===== src/rtl/hb_interp_sequencer.sv =====
// Rate/phase sequencer for the x2 halfband interpolator cascade: per-stage clock enables,
// input ready strobe, flush/drain phases and sticky underrun. Optional sample counter: HB_SEQ_SAMPLE_CNT_EN.
module hb_interp_sequencer #(
    parameter int g_stages       = 3,
    parameter int g_flush_cycles = 16
) (
    input  logic                clock,
    input  logic                reset,
    input  logic                io_en,
    input  logic [1:0]          io_mode,
    input  logic                io_in_valid,
    output logic                io_in_ready,
    output logic [g_stages-1:0] io_stage_ce,
    output logic                io_out_valid,
    output logic                io_busy,
    output logic                io_underrun,
    output logic [1:0]          io_state
`ifdef HB_SEQ_SAMPLE_CNT_EN
    ,
    output logic [15:0]         io_sample_cnt
`endif
);

    typedef enum logic [1:0] {
        S_IDLE  = 2'd0,
        S_FLUSH = 2'd1,
        S_RUN   = 2'd2,
        S_DRAIN = 2'd3
    } state_t;

    localparam int FW = (g_flush_cycles < 2) ? 1 : $clog2(g_flush_cycles);
    localparam logic [FW-1:0] FLAST = FW'(g_flush_cycles - 1);

    state_t              r_state;
    logic [2:0]          r_cnt;
    logic [FW-1:0]       r_fcnt;
    logic [1:0]          r_mode;
    logic                r_ready;
    logic [g_stages-1:0] r_ce;
    logic                r_oval;
    logic                r_busy;
    logic                r_under;

    state_t              w_state_nxt;
    logic [2:0]          w_cnt_nxt;
    logic [2:0]          w_cnt_wrap;
    logic [FW-1:0]       w_fcnt_nxt;
    logic [1:0]          w_mode_nxt;
    logic                w_start;
    logic                w_flast;
    logic                w_ready_nxt;
    logic [g_stages-1:0] w_ce_nxt;
    logic                w_under_nxt;

    // Outputs are decoded from the next state so they line up with io_state.
    always_comb begin
        w_state_nxt = r_state;
        w_mode_nxt  = r_mode;
        w_fcnt_nxt  = r_fcnt;
        w_start     = 1'b0;
        w_flast     = (r_mode == 2'd0) || (r_fcnt == FLAST);
        w_cnt_wrap  = 3'((1 << r_mode) - 1);
        w_cnt_nxt   = 3'd0;
        w_ce_nxt    = '0;
        w_under_nxt = r_under;

        case (r_state)
            S_IDLE: begin
                if (io_en) begin
                    w_state_nxt = S_FLUSH;
                    w_mode_nxt  = io_mode;
                    w_fcnt_nxt  = '0;
                    w_start     = 1'b1;
                end
            end
            S_FLUSH: begin
                if (!io_en) begin
                    w_state_nxt = S_IDLE;
                    w_fcnt_nxt  = '0;
                end else if (w_flast) begin
                    w_state_nxt = S_RUN;
                    w_fcnt_nxt  = '0;
                end else begin
                    w_fcnt_nxt = r_fcnt + 1'b1;
                end
            end
            S_RUN: begin
                if (!io_en) begin
                    w_state_nxt = S_DRAIN;
                    w_fcnt_nxt  = '0;
                end
            end
            S_DRAIN: begin
                if (w_flast) begin
                    w_state_nxt = S_IDLE;
                    w_fcnt_nxt  = '0;
                end else begin
                    w_fcnt_nxt = r_fcnt + 1'b1;
                end
            end
            default: w_state_nxt = S_IDLE;
        endcase

        if (r_state != S_IDLE && w_state_nxt != S_IDLE && r_cnt != w_cnt_wrap) begin
            w_cnt_nxt = r_cnt + 3'd1;
        end

        w_ready_nxt = (w_state_nxt == S_FLUSH || w_state_nxt == S_RUN) && (w_cnt_nxt == 3'd0);

        // Stage k runs at 2^(k+1) times the input rate; the last active stage every cycle.
        for (int k = 0; k < g_stages; k++) begin
            if (w_state_nxt != S_IDLE && k < int'(w_mode_nxt)) begin
                if ((w_cnt_nxt & 3'((1 << (int'(w_mode_nxt) - 1 - k)) - 1)) == 3'd0) begin
                    w_ce_nxt[k] = 1'b1;
                end
            end
        end

        if (w_start) begin
            w_under_nxt = 1'b0;
        end else if (r_ready && !io_in_valid) begin
            w_under_nxt = 1'b1;
        end
    end

    always_ff @(posedge clock) begin
        if (reset) begin
            r_state <= S_IDLE;
            r_cnt   <= '0;
            r_fcnt  <= '0;
            r_mode  <= '0;
            r_ready <= 1'b0;
            r_ce    <= '0;
            r_oval  <= 1'b0;
            r_busy  <= 1'b0;
            r_under <= 1'b0;
        end else begin
            r_state <= w_state_nxt;
            r_cnt   <= w_cnt_nxt;
            r_fcnt  <= w_fcnt_nxt;
            r_mode  <= w_mode_nxt;
            r_ready <= w_ready_nxt;
            r_ce    <= w_ce_nxt;
            r_oval  <= (w_state_nxt == S_RUN) || (w_state_nxt == S_DRAIN);
            r_busy  <= (w_state_nxt != S_IDLE);
            r_under <= w_under_nxt;
        end
    end

`ifdef HB_SEQ_SAMPLE_CNT_EN
    logic [15:0] r_scnt;

    always_ff @(posedge clock) begin
        if (reset) begin
            r_scnt <= '0;
        end else if (w_start) begin
            r_scnt <= '0;
        end else if (r_ready && io_in_valid) begin
            r_scnt <= r_scnt + 16'd1;
        end
    end

    assign io_sample_cnt = r_scnt;
`endif

    assign io_in_ready  = r_ready;
    assign io_stage_ce  = r_ce;
    assign io_out_valid = r_oval;
    assign io_busy      = r_busy;
    assign io_underrun  = r_under;
    assign io_state     = r_state;

endmodule


===== config.mk =====
export PLATFORM = ihp-sg13g2
export DESIGN_NAME = hb_interp_sequencer
export DESIGN_NICKNAME = d
export VERILOG_FILES = /design/src/rtl/hb_interp_sequencer.sv
export SDC_FILE = /design/constraint.sdc
export NUM_CORES = 1
export LEC_CHECK = 0
export BUFFER_PORTS_ARGS = -buffer_cell sg13g2_buf_1
export CAP_MARGIN = 0
export CORE_MARGIN = 20
export CORE_UTILIZATION = 45
export DETAILED_ROUTE_END_ITERATION = 8
export GPL_TIMING_DRIVEN = 0
export PLACE_DENSITY = 0.75
export SKIP_CTS_REPAIR_TIMING = 1
export SYNTH_ARGS = -nofsm -noshare
export SYNTH_HDL_FRONTEND = slang
export SYNTH_SLANG_ARGS = --single-unit

===== constraint.sdc =====
create_clock -name clock -period 2.1 [get_ports clock]
set_input_delay 0.42 -clock clock [delete_from_list [all_inputs] [get_ports clock]]
set_output_delay 0.42 -clock clock [all_outputs]
set_load 0.1 [all_outputs]

* Yosys cells after proc, flatten, opt, wreduce, memory -nomap -nowiden
Cells that the tools add are included.
** Operators by class
- Order comparisons :: 3
- Shift-type cells :: 4
- Bitwise gates (word level) :: 6
- Muxes and demuxes :: 19
- Equal/unequal tests :: 10
- Reductions and logical operators :: 24
- Add/sub/neg operators :: 9
** Operator list (count)
- $shl A1 B32 Y3 const A :: 3
- $mux W4 :: 4
- $pmux W4 S4 :: 1
- $mux W2 :: 7
- $logic_not A3 Y1 :: 4
- $sub A3 B2 Y3 const B :: 4
- $and A3 B3 Y3 :: 3
- $eq A2 B2 Y1 const B :: 4
- $pmux W2 S4 :: 1
- $reduce_or A2 Y1 :: 4
- $logic_and A1 B1 Y1 :: 7
- $mux W1 :: 5
- $add A4 B1 Y4 const B :: 1
- $eq A2 B1 Y1 const B :: 2
- $eq A4 B4 Y1 const B :: 1
- $logic_not A2 Y1 :: 2
- $lt A1 B2 Y1 const A :: 2
- $ne A2 B2 Y1 const B :: 2
- $reduce_bool A2 Y1 :: 2
- $sub A3 B2 Y4 const B :: 1
- $sub A3 B3 Y4 const B :: 1
- $add A3 B1 Y3 const B :: 1
- $logic_or A1 B1 Y1 :: 3
- $mux W3 :: 1
- 7 further kinds :: 9
** Storage, ports and cells
- Word-level logic and storage cells :: 86
- Bits of input ports :: 6
- Flip-flop bits (word level) :: 18
- Output and inout port bits :: 9

* Depth between registers and ports, before layout
Gate-level depths: netlist of the first run.
- Depth in word-level cells :: 12
- Gate-level depth with buffers :: 6
- Gate-level depth less buffers :: 4

* Worst setup path before layout of the first run
No wires, ideal clock.
- Kind :: reg-to-output
- From :: register io_out_valid (netlist name)
- To :: output port io_state[1]
- Arrival :: 912 ps
- Required time :: 1680 ps
- Stages on the path, launching flop included :: 2
- Path slack :: 768 ps
- Buffers on the path :: 1
- Path through :: dfrbpq_1 -> buf_1
** RTL lines
- to (decl) :: line 17 : output logic [1:0] io_state

==> metrics list, run 1 <==
- TritonCTS built the clock tree.
* Flop pwr share: 0.652
* Distinct cell type count after synthesis: 31
- Average routed wire per standard cell: 20.0 µm
- Kind of cell adding the most delay to the critical path: buffers and inverters
* Cell accounting for the most synthesized area: dfrbpq_1
- Max-slew headroom at the worst pin: 0.832
* Area growth from synthesis to layout: 17.1%
* I/O pin cnt: 15
- The number of clock buffers added by TritonCTS is 5.
* Type of the tightest min-delay check: register to register
- DR vias/cell: 5.84
* Flip-flop cell with the highest count after synthesis: dfrbpq_1
- Starting DRC count in detailed routing: 85
* IO Port Bufs: 13
* Setup repair after global routing missed its margin: false
* Top achievable clock speed: ~760 MHz
- Wire length on Metal3: 1.24 mm
- Of the total power, the share spent switching nets is 0.230.
- Reg2reg path depth: 6
* Share of the yosys chip area belonging to registers: 0.461
- The routed design has 3.08 mm of wire.
* Cells along the critical path: buf_1 -> buf_1
* Total of warnings raised by yosys: 1
- Delay of the slowest critical-path stage: approximately 0.34 ns
- Measured along the y axis, the die boundary spans 103 µm.
- Max Cap Viol: 0
* Antenna violations before repair: 0
* Total Routing Usage GR: 0.0432
- In the final routing, the length of wire on Metal2 measures between 1.5 and 2 mm.
* Clock H-tree levels: 2
* Cell Area, Placed: 2050 µm²
- Pins over their fanout limit: 0
- In this run the mean area of a mapped cell was 16.1 µm².
- Metal4 Routed Length: around 93 µm
* Floorplan die width: 103 µm
* HPWL Detailed: between 2 and 2.5 mm
* Kind of critical path: register to primary output
- The library cell used most frequently in the layout, excluding fill and tap cells, is buf_1.
* Number of standard cells in the final layout excluding fillers: 154
- Including well taps, the total number of placed cells is 146.
- Power density over cell area: 331 nW/µm²
* Number of DRC violations after detailed routing: 0
* Count of endpoints failing setup in the final report: 0
- 0 antenna diodes ended up in the layout.
* Combined area of all synthesized cells: 1810 µm²
- The number of global-route vias before repair is roughly 880.
* Max Clock Skew: between 0.005 and 0.006 ns
- The critical path contains buffers and inverters numbering 2 combined.
* Critical path required time: 1.68 ns
* Root buf cell: buf_2
* Power Internal: 0.539 mW
* Starting utilization of the core area: 0.475
* Clock group share of total power: 0.180
* Minimum clock period: 1.31 ns
* Sw power: 0.161 mW
- STA classifies the critical path endpoint as a primary output.
- Register clock-pin slew on the reported worst setup and hold paths: 0.06 ns
* First-pass iteration count of the detailed router: 4
* R2R Setup Slk: 0.99 ns
- In this run the most critical hold path is launched from r_fcnt[3].
- Sum of negative setup slack: 0 ns
- The slowest stage of the critical path belongs to the cell buf_1.
- Run status: finished clean
- Net count, final: 159
* Final antenna-violating net count: 0
- The total overflow left after global routing is 0.
- The worst setup path is launched from a register.
* Die Footprint: 10700 µm²
- In the layout the commonest cells are 21 x buf_1, 17 x dfrbpq_1, 17 x tiehi, 10 x nor3_1, 9 x inv_1.
* CP Max Fanout: 7
- Fill cells in the final layout number 229.
- The worst-case IR drop observed on VDD is 0.00151 V.
- WHS: 0.303 ns
* Post-Syn Instances: roughly 110
- Entering global routing, the biggest net connects 9 pins.
- Max Root-Sink Buffers: 2
- Number of logic stages on the critical path including buffering: 2
- Of the total power, combinational logic draws 0.167.
- The routed layout has 900 vias.
- Hold-critical path depth: 2
* Proportion of netlist area held by the largest area contributor: 0.461
- The number of endpoints with negative hold slack in the final report is 0.
* Signal arrival time at the worst endpoint: 0.89 ns
* Cell types with the largest area share after synthesis: dfrbpq_1 46%, nor3_1 5.0%, a221oi_1 4.8%, a21oi_1 4.0%, nor2_1 3.2%
- Sinks on Clock Net: 17
- Launch point of the worst path: io_out_valid
- Origin of the critical flop-to-flop path: io_state[0]
* Routability Congestion: 0.481
- At the pin with the least slew margin, the transition time is between 0.4 and 0.5 ns.
* Most Frequent Cell on Critical Path: buf_1
* Leakage power figure: 111 nW
- Tap insertion was completed with 0 tapcells.
- In the finished design, the share of the clock period the worst path needs comes to 0.623.
* Number of slew-limit violations in the final report: 0
- Synthesis inferred 17 register bits.
- Clock latency on the worst-skew pair: 0.19 ns
- The floorplan has 16 rows.
- Wire length of the first global-routing pass: 5.01 mm
* Final non-filler cell area: 2110 µm²
- Of the cells placed in the final design, the portion with a size suffix greater than 1 is 0.0844.
- Area inside the core boundary: 3800 µm²
==> cell families (layout without fill, tap and decap cells) <==
family	after synthesis	in the layout	synth area share
AOI/OAI and AO/OA	25	25	0.154
xor gates and xnor gates	3	3	0.0241
buffers and inverters	14	40	0.0804
DFF	17	17	0.461
muxes	1	1	0.0101
other	1	17	0.00402
and+or+nand+nor	51	51	0.266
==> layer usage <==
layer	part of all wire	global-route usage	vias to the layer above
Metal5	0	0	-
Metal4	0.030	0	0
Metal3	0.40	0.0573	22
Metal2	0.57	0.125	405
Metal1	-	-	473
==> power by group through the flow <==
stage	Clock [mW]	Combinational, mW	Sequential, mW
6_report	0.126	0.117	0.457
5_1_grt	0.142	0.126	0.457
4_1_cts	0.130	0.116	0.457
3_5_place_dp	0	0.116	0.464
3_3_place_gp	0	0.112	0.463
2_1_floorplan	0	0.0617	0.496
==> cell usage after synthesis, types with 4 or more instances <==
| cell | n |
|---|---|
| nor2b_1 | 5 |
| nand2b_1 | 4 |
| nor3_1 | 10 |
| and2_1 | 4 |
| nand3_1 | 4 |
| or2_1 | 4 |
| dfrbpq_1 | 17 |
| a221oi_1 | 6 |
| nor2_1 | 8 |
| inv_1 | 6 |
| a21oi_1 | 8 |
| o21ai_1 | 6 |
==> final timing paths <==
check / endpoint
setup / recovery: io_state[1]
hold / removal: r_fcnt[3]
setup reg to reg: r_cnt[1]
hold reg to reg: r_fcnt[3]
==> state kept, by name, indices dropped and copies added, names as in the netlist <==
register	flops
io_underrun	1
io_state	1
r_fcnt	4
io_in_ready	1
io_busy	1
r_mode	2
io_out_valid	1
r_cnt	3
io_stage_ce	3
==> worst min-delay path: cells and delay by family, from the launching register on <==
family,cells,cell delay (ns)
flip-flops,1,0.19
AO/OA/AOI/OAI,1,0.05
buffers and inverters,1,0.03
==> layout make-up <==
cell class                      instances  area [µm²]  share of cell area
Sequential cell                        17         833               0.394
Multi-Input combinational cell         80         820               0.388
Timing Repair Buffer                   18         131              0.0618
Tie cell                               17         123              0.0584
Buffer                                  7         105              0.0498
Clock buffer                            5        45.4              0.0215
Inverter                                7        39.9              0.0189
Clock inverter                          3        16.3             0.00773
==> metrics by stage <==
step	utilization	power [mW]	setup slack (ns)
floorplan	-	0.557	0.768
global placement	0.530	0.576	0.899
detailed placement	0.540	0.580	0.749
CTS	0.556	0.703	0.777
global route	0.556	0.725	0.705
finish	0.556	0.700	0.792
Power figures use the tool's default switching activity.
==> run 2, diff against run 1 <==
ABC_AREA = 1   (was not set)
CORE_AREA = 20 20 83 86   (was not set)
CORE_MARGIN = not set   (was 20)
CORE_UTILIZATION = not set   (was 45)
DIE_AREA = 0 0 103 106   (was not set)
PLACE_DENSITY = 0.73   (was 0.75)
clock period = 1.2 ns   (was 2.1 ns; I/O delays follow)
==> run 2 against run 1 <==
Net effect:
- sequential share of layout area grew 5.6 points
- first-iteration DRC count shrank 47%
- sequential cell count is the same
- final cell count shrank 7.1%
- clock power grew 73%
- non-clock buffer count shrank 9
- global-route usage shrank 0.67 points
- utilization shrank 6.4 points
- register-to-register slack lost 0.79 ns
- total power grew 71%
- via count shrank 25%
- combinational power grew 47%
- critical path type unchanged
- critical endpoint unchanged
- largest cell class unchanged
==> metrics list, run 2 <==
- Final antenna-violating net count: 0
- The worst-case IR drop observed on VDD is roughly 0.0033 V.
- Flop pwr share: 0.675
- In the layout the commonest cells are 19 x inv_1, 17 x tiehi, 16 x buf_1, 16 x dfrbpq_1, 14 x nor2_1.
- The run finished with clean final reports.
- The worst pin sits at a relative slew slack of 0.831.
* Minimum clock period: 1.11 ns
* Die span in y: between 100 and 150 µm
- Kind of critical path: register to primary output
- Sum of negative setup slack: 0 ns
* Distinct cell type count after synthesis: 22
* Area inside the core boundary: between 3000 and 4000 µm²
- Hold Violations, Final: 0
- The number of global-route vias before repair was 702.
- Power Internal: 0.929 mW
- Floorplan die width: around 100 µm
- Average routed wire per standard cell: 16.9 µm
- For the pin with the worst max-slew slack, the measured transition is 0.424 ns.
- Nature of the critical path endpoint: primary output
- Largest family of logic cells by synthesized area: simple AND/OR/NAND/NOR gates
* Routed Metal2 length: 1.39 mm
* Net count, final: approximately 150
* Post-synthesis sequential element count: 17
* Clock buffer count from CTS: 5
* Commonest cells in the synthesized netlist: 17 x dfrbpq_1, 16 x inv_1, 14 x nor2_1, 10 x nand2_1, 7 x a21oi_1
- Summed over all instances, the cell type with the most area after synthesis is dfrbpq_1.
- The mapped netlist covers 1570 µm².
- Of the post-synthesis cell area, the dominant cell type holds 0.529.
- Metal4 Routed Length: 38 µm
- Measured on the finished design, the core utilization comes to 0.492.
- In this run the power spent charging and discharging nets is ~0.27 mW.
- WHS: 0.203 ns
- Xor and xnor area share after synthesis: 0.0276
- Pwr Total: 1.20 mW
* Share of the yosys chip area belonging to registers: 0.529
* Commonest non-fill, non-tap cell in the layout: inv_1
* Combinational share of power: 0.143
- Synthesized area per cell: 15.0 µm²
- Wire length of the first global-routing pass: 4.09 mm
* DR vias/cell: 4.73
* Pins over their fanout limit: 0
* CTS tree: built
- Area fraction in and, or, nand and nor cells after synthesis: 0.275
- Number of flip-flops in the largest register: 4
- Summed over all nets, the half-perimeter wirelength after detailed placement is 1.89 mm.
* Clock group share of total power: 0.182
- From synthesis to final layout, the design area changed by 17.9%.
- Data on the critical path arrives at its endpoint at 0.87 ns.
- The H-tree was split into 2 levels.
- IO Port Bufs: 13
* Max Cap Viol: 0
- Fraction of layout instances using a drive strength above 1: 0.140
* Tap cells: 0
- For this run, the number of Yosys warnings is 1.
- Largest reg by FF count: r_fcnt
- The clock passes through at most 2 buffers.
- The most used flip-flop cell after synthesis is dfrbpq_1.
- Power density over cell area: 646 nW/µm²
* Detailed-route wire length: 2.42 mm
- For this run the aggregate overflow at the end of global routing stands at 0.
- CP Max Fanout: 6
- Cell Area, Placed: 1790 µm²
- In this run the worst hold path is classified as primary input to register.
- The first TritonRoute pass finished after 3 iterations.
* Routability Congestion: 0.481
- The number of max-slew violations in the final report was 0.
- Clock latency on the worst-skew pair: 0.19 ns
- Share of the clock period used by the worst path after layout: 0.925
* Count of endpoints failing setup in the final report: 0
* Register clock-pin slew on the reported worst setup and hold paths: ~0.050 ns
* Number of vias after detailed routing: ~680
- Yosys instantiated no cell more often than dfrbpq_1.
- During I/O placement, the number of pins put on the boundary was 15.
- Starting DRC count in detailed routing: 45
* Post-Syn Instances: approximately 110
* Critical path required time: roughly 0.96 ns
* Number of standard cells in the final layout excluding fillers: between 100 and 150
- Row generation in the floorplan step produced 16 rows.
- The tree built by TritonCTS fans out to 17 sinks.
* Share of synthesized area spent on multiplexers: 0
- The post-synthesis compound-gate area fraction is 0.0899.
- The number of placed instances, taps included, is 135.
- Slack of the critical path: roughly 0.09 ns
* Max Clock Skew: 0.00275 ns
* Setup repair after global routing missed its margin: false
- Entering global routing, the biggest net connects 9 pins.
- Cell types with the largest area share after synthesis: dfrbpq_1 53%, nor2_1 6.5%, inv_1 5.5%, nand2_1 4.6%, nand2_2 4.1%
- Derived from the worst setup path, the maximum achievable clock frequency is between 900 and 1000 MHz.
- In the detailed route, the total length drawn on Metal3 is roughly 1000 µm.
* Starting utilization of the core area: 0.417
- Root buf cell: buf_2
- The number of antenna diodes in the final layout is 0.
- For this design the static power due to leakage is 122 nW.
- For this run, design rule violations remaining after detail routing come to 0.
- With fillers left out, the area of the finished cells amounts to between 1500 and 2000 µm².
- The number of antenna violations at the first check in global routing came to 0.
- Kind of launch point of the worst setup path: register
- Post-placement worst setup slack: 0.125 ns
* Total Routing Usage GR: 0.0365
* Die Footprint: around 11000 µm²
- Of the total power, the share spent switching nets is 0.225.
-- run 2: cell types whose count changed in the layout (fill, tap and decap cells not counted), sizes merged, moves of 3 or more --
| cell | change |
|---|---|
| a221oi | -5 |
| and2 | -4 |
| buf | -9 |
| inv | +11 |
| nand2 | +14 |
| nor2 | +10 |
| nor2b | -3 |
| nor3 | -6 |
| or2 | -4 |
-- run 2: per-layer routing --
layer | part of all wire | GRT usage | up-vias
Metal5 | 0 | 0 | -
Metal4 | 0.016 | 0 | 0
Metal1 | - | - | 396
Metal2 | 0.58 | 0.102 | 273
Metal3 | 0.41 | 0.0520 | 8
-- run 2: power groups by stage --
stage          Combinational [mW]  Sequential (mW)  Clock, mW
3_5_place_dp                0.171            0.821          0
4_1_cts                     0.172            0.808      0.233
5_1_grt                     0.189            0.809      0.257
2_1_floorplan              0.0842            0.876          0
3_3_place_gp                0.168            0.820          0
6_report                    0.172            0.809      0.218
-- run 2: final timing paths --
check               start        endpoint  slack, ns  cells after the start
max          io_out_valid     io_state[1]       0.09                      2
min                 reset       r_mode[1]       0.20                      2
max reg2reg     r_mode[1]  io_stage_ce[0]       0.20                      9
min reg2reg     r_fcnt[3]       r_fcnt[3]       0.30                      2
-- run 2: cells by family after synthesis --
kind of cell / after synthesis
other: 1
DFF: 17
buffers and inverters: 20
xor gates and xnor gates: 3
and+or+nand+nor: 50
AOI/OAI and AO/OA: 14
-- run 2: area by class of cell --
| cell class | count | area, µm² |
|---|---|---|
| fill | 236 | 1920 |
| sequential | 17 | 835 |
| multi-input combinational | 67 | 619 |
| tie | 17 | 123 |
| timing repair buffer | 14 | 102 |
| inverter | 18 | 102 |
| clock buffer | 5 | 45.4 |
| clock inverter | 3 | 16.3 |
| buffer | 2 | 14.5 |
-- run 2: critical path: stages, from the launching register on --
cell and delay, ns:
dfrbpq_1 0.25, buf_1 0.09, buf_1 0.34
==> run 3, diff against run 2 <==
==> constraint.sdc (replaced) <==
create_clock -name clock -period 1.2 [get_ports clock]
set_input_delay 0.24 -clock clock [delete_from_list [all_inputs] [get_ports clock]]
set_output_delay 0.24 -clock clock [all_outputs]
set_load 0.05 [all_outputs]
==> run 3 against run 2 <==
Net effect:
- sequential power about the same
- critical path type is now register to register
- clock skew rose by 0.0027 ns
- maximum frequency up 9.9%
- via count is 3.5% higher
- utilization barely moved
- die area is the same
- register-to-register slack about the same
- cell area about the same
- clock-buffer cell count is the same
- largest cell class unchanged
==> metrics list, run 3 (same netlist as run 2, synthesis figures left out) <==
* Run status: finished clean
- 15 I/O pins were placed.
- Cell Area, Placed: 1790 µm²
- Largest reg by FF count: r_fcnt
- Max-slew headroom at the worst pin: 0.909
- In this run the static leakage power is 125 nW.
- The count of buffers added on input and output ports is 13.
* Global route total overflow: 0
- The die covers 10900 µm².
- TritonCTS built the clock tree.
* Clock buffer count from CTS: 5
- Of the cells placed in the final design, the portion with a size suffix greater than 1 is 0.133.
- The H-tree generated during clock tree synthesis spans 2 levels.
- Power density over cell area: 628 nW/µm²
* Detailed-route wire length: 2.31 mm
- Fill cells in the final layout number ~230.
- Slack of the critical path: 0.189 ns
* Kind of launch point of the worst setup path: register
- Number of diodes added for antenna fixing: 0
* Number of slew-limit violations in the final report: 0
* Floorplan die width: 103 µm
* Sum of negative setup slack: 0 ns
- Core Util, Final: 0.491
* Count of endpoints failing setup in the final report: 0
- After clock tree synthesis, the clock-pin slew on the worst setup and hold paths is around 0.060 ns.
* R2R Setup Slk: between 0.15 and 0.2 ns
- Area growth from synthesis to layout: 17.7%
- Metal4 Routed Length: 37 µm
- After the first detailed-routing iteration, the DRC count stood at 25.
- CTS saw 17 sinks.
- Rows: 16
- The floorplan step defined a core boundary enclosing 3770 µm².
- Prior to clock tree synthesis, the placed netlist has a worst setup slack of around 0.12 ns.
- The number of max-fanout violations in the final report was 0.
- Once placement completed, the tool counted placed cells totaling 135.
- The first global-routing pass estimated 3.82 mm of wire.
- Share of the clock period used by the worst path after layout: 0.842
- Root buf cell: buf_2
- The clock arrives with approximately 0.0054 ns of skew.
- Along the worst path, the maximum fanout reaches 7.
* Commonest non-fill, non-tap cell in the layout: inv_1
- The finished layout holds 143 standard cells, fillers aside.
- For the pin with the worst max-slew slack, the measured transition is 0.229 ns.
- Using the TritonRoute via totals, the vias-per-cell ratio works out to about 4.9.
* First-pass iteration count of the detailed router: 4
- The number of global-route vias before repair is 719.
- Across every metal layer, demand over resource in global routing totals 0.0329.
* Final antenna-violating net count: 0
- Setup repair after global routing left no endpoint under its margin.
- For the worst setup path, the data arrival time is 1.08 ns.
* Number of DRC violations after detailed routing: 0
- The top cell types in the final layout, fill and taps aside, are 19 x inv_1, 17 x dfrbpq_1, 17 x tiehi, 16 x buf_1, 14 x nor2_1.
- Maximum vdd drop: 0.00268 V
- Timing would allow up to 989 MHz.
- Max-cap violations in this run came to 0.
* Pwr Total: 1.16 mW
- Max Root-Sink Buffers: 2
* Clock latency on the worst-skew pair: 0.19 ns
- The die is 106 µm tall.
- Kind of critical path: register to register
- Largest net degree at the start of global routing: 9
- Nature of the critical path endpoint: register
* Wire length on Metal3: roughly 940 µm
- Hold Violations, Final: 0
* Number of flip-flops in the largest register: 4
- Routed Metal2 length: 1.33 mm
- Net count, final: 148
* WHS: 0.213 ns
- The number of antenna violations at the first check in global routing is 0.
- Critical path required time: ~1.3 ns
- Number of vias after detailed routing: 701
* HPWL Detailed: 1.91 mm
- Dividing the detail-routed wire length by the instance count gives about 16 µm.
- The congestion estimate from routability-driven global placement came to 0.458.
- Summing all non-filler instances in the final layout gives an area of 1850 µm².
- The min-delay analysis places its worst path in the category primary input to register.
* Tap cells: 0
- For this configuration, the core starts out at a cell density of 0.417.
- Minimum clock period: 1.01 ns
-- run 3: layer usage --
metal / GRT usage / part of all wire / up-vias
Metal1: - / - / 396
Metal4: 0 / 0.016 / 0
Metal3: 0.0454 / 0.41 / 11
Metal5: 0 / 0 / -
Metal2: 0.0938 / 0.58 / 294
-- run 3: final cells by class --
cell class,instances,area [µm²],area share
plain buffers,2,14.5,0.00783
clock buffers,5,45.4,0.0245
clock inverters,3,16.3,0.00881
inverters,18,102,0.0548
multi-input cells,67,619,0.334
flip-flops and latches,17,833,0.449
tie cells,17,123,0.0665
repair buffers,14,102,0.0548
-- run 3: critical path: stages, from the launching register on --
cell	delay, ns
dfrbpq_1	0.25
nor2_2	0.06
inv_1	0.04
o21ai_1	0.07
nand2_2	0.06
nand2_2	0.05
nand2_2	0.07
nand2_1	0.06
a21oi_1	0.10
o21ai_1	0.07
nor2_1	0.06
-- run 3: final timing paths --
kind | from | to | cells past startpoint
setup / recovery | r_mode[1] | r_cnt[2] | 10
hold / removal | reset | r_mode[1] | 2
setup reg to reg | r_mode[1] | r_cnt[2] | 10
hold reg to reg | r_fcnt[3] | r_fcnt[3] | 2
-- run 3: where the power goes --
| group | internal, mW | switching [mW] |
|---|---|---|
| Combinational | 0.0432 | 0.0947 |
| Sequential | 0.794 | 0.0130 |
| Clock | 0.0902 | 0.129 |
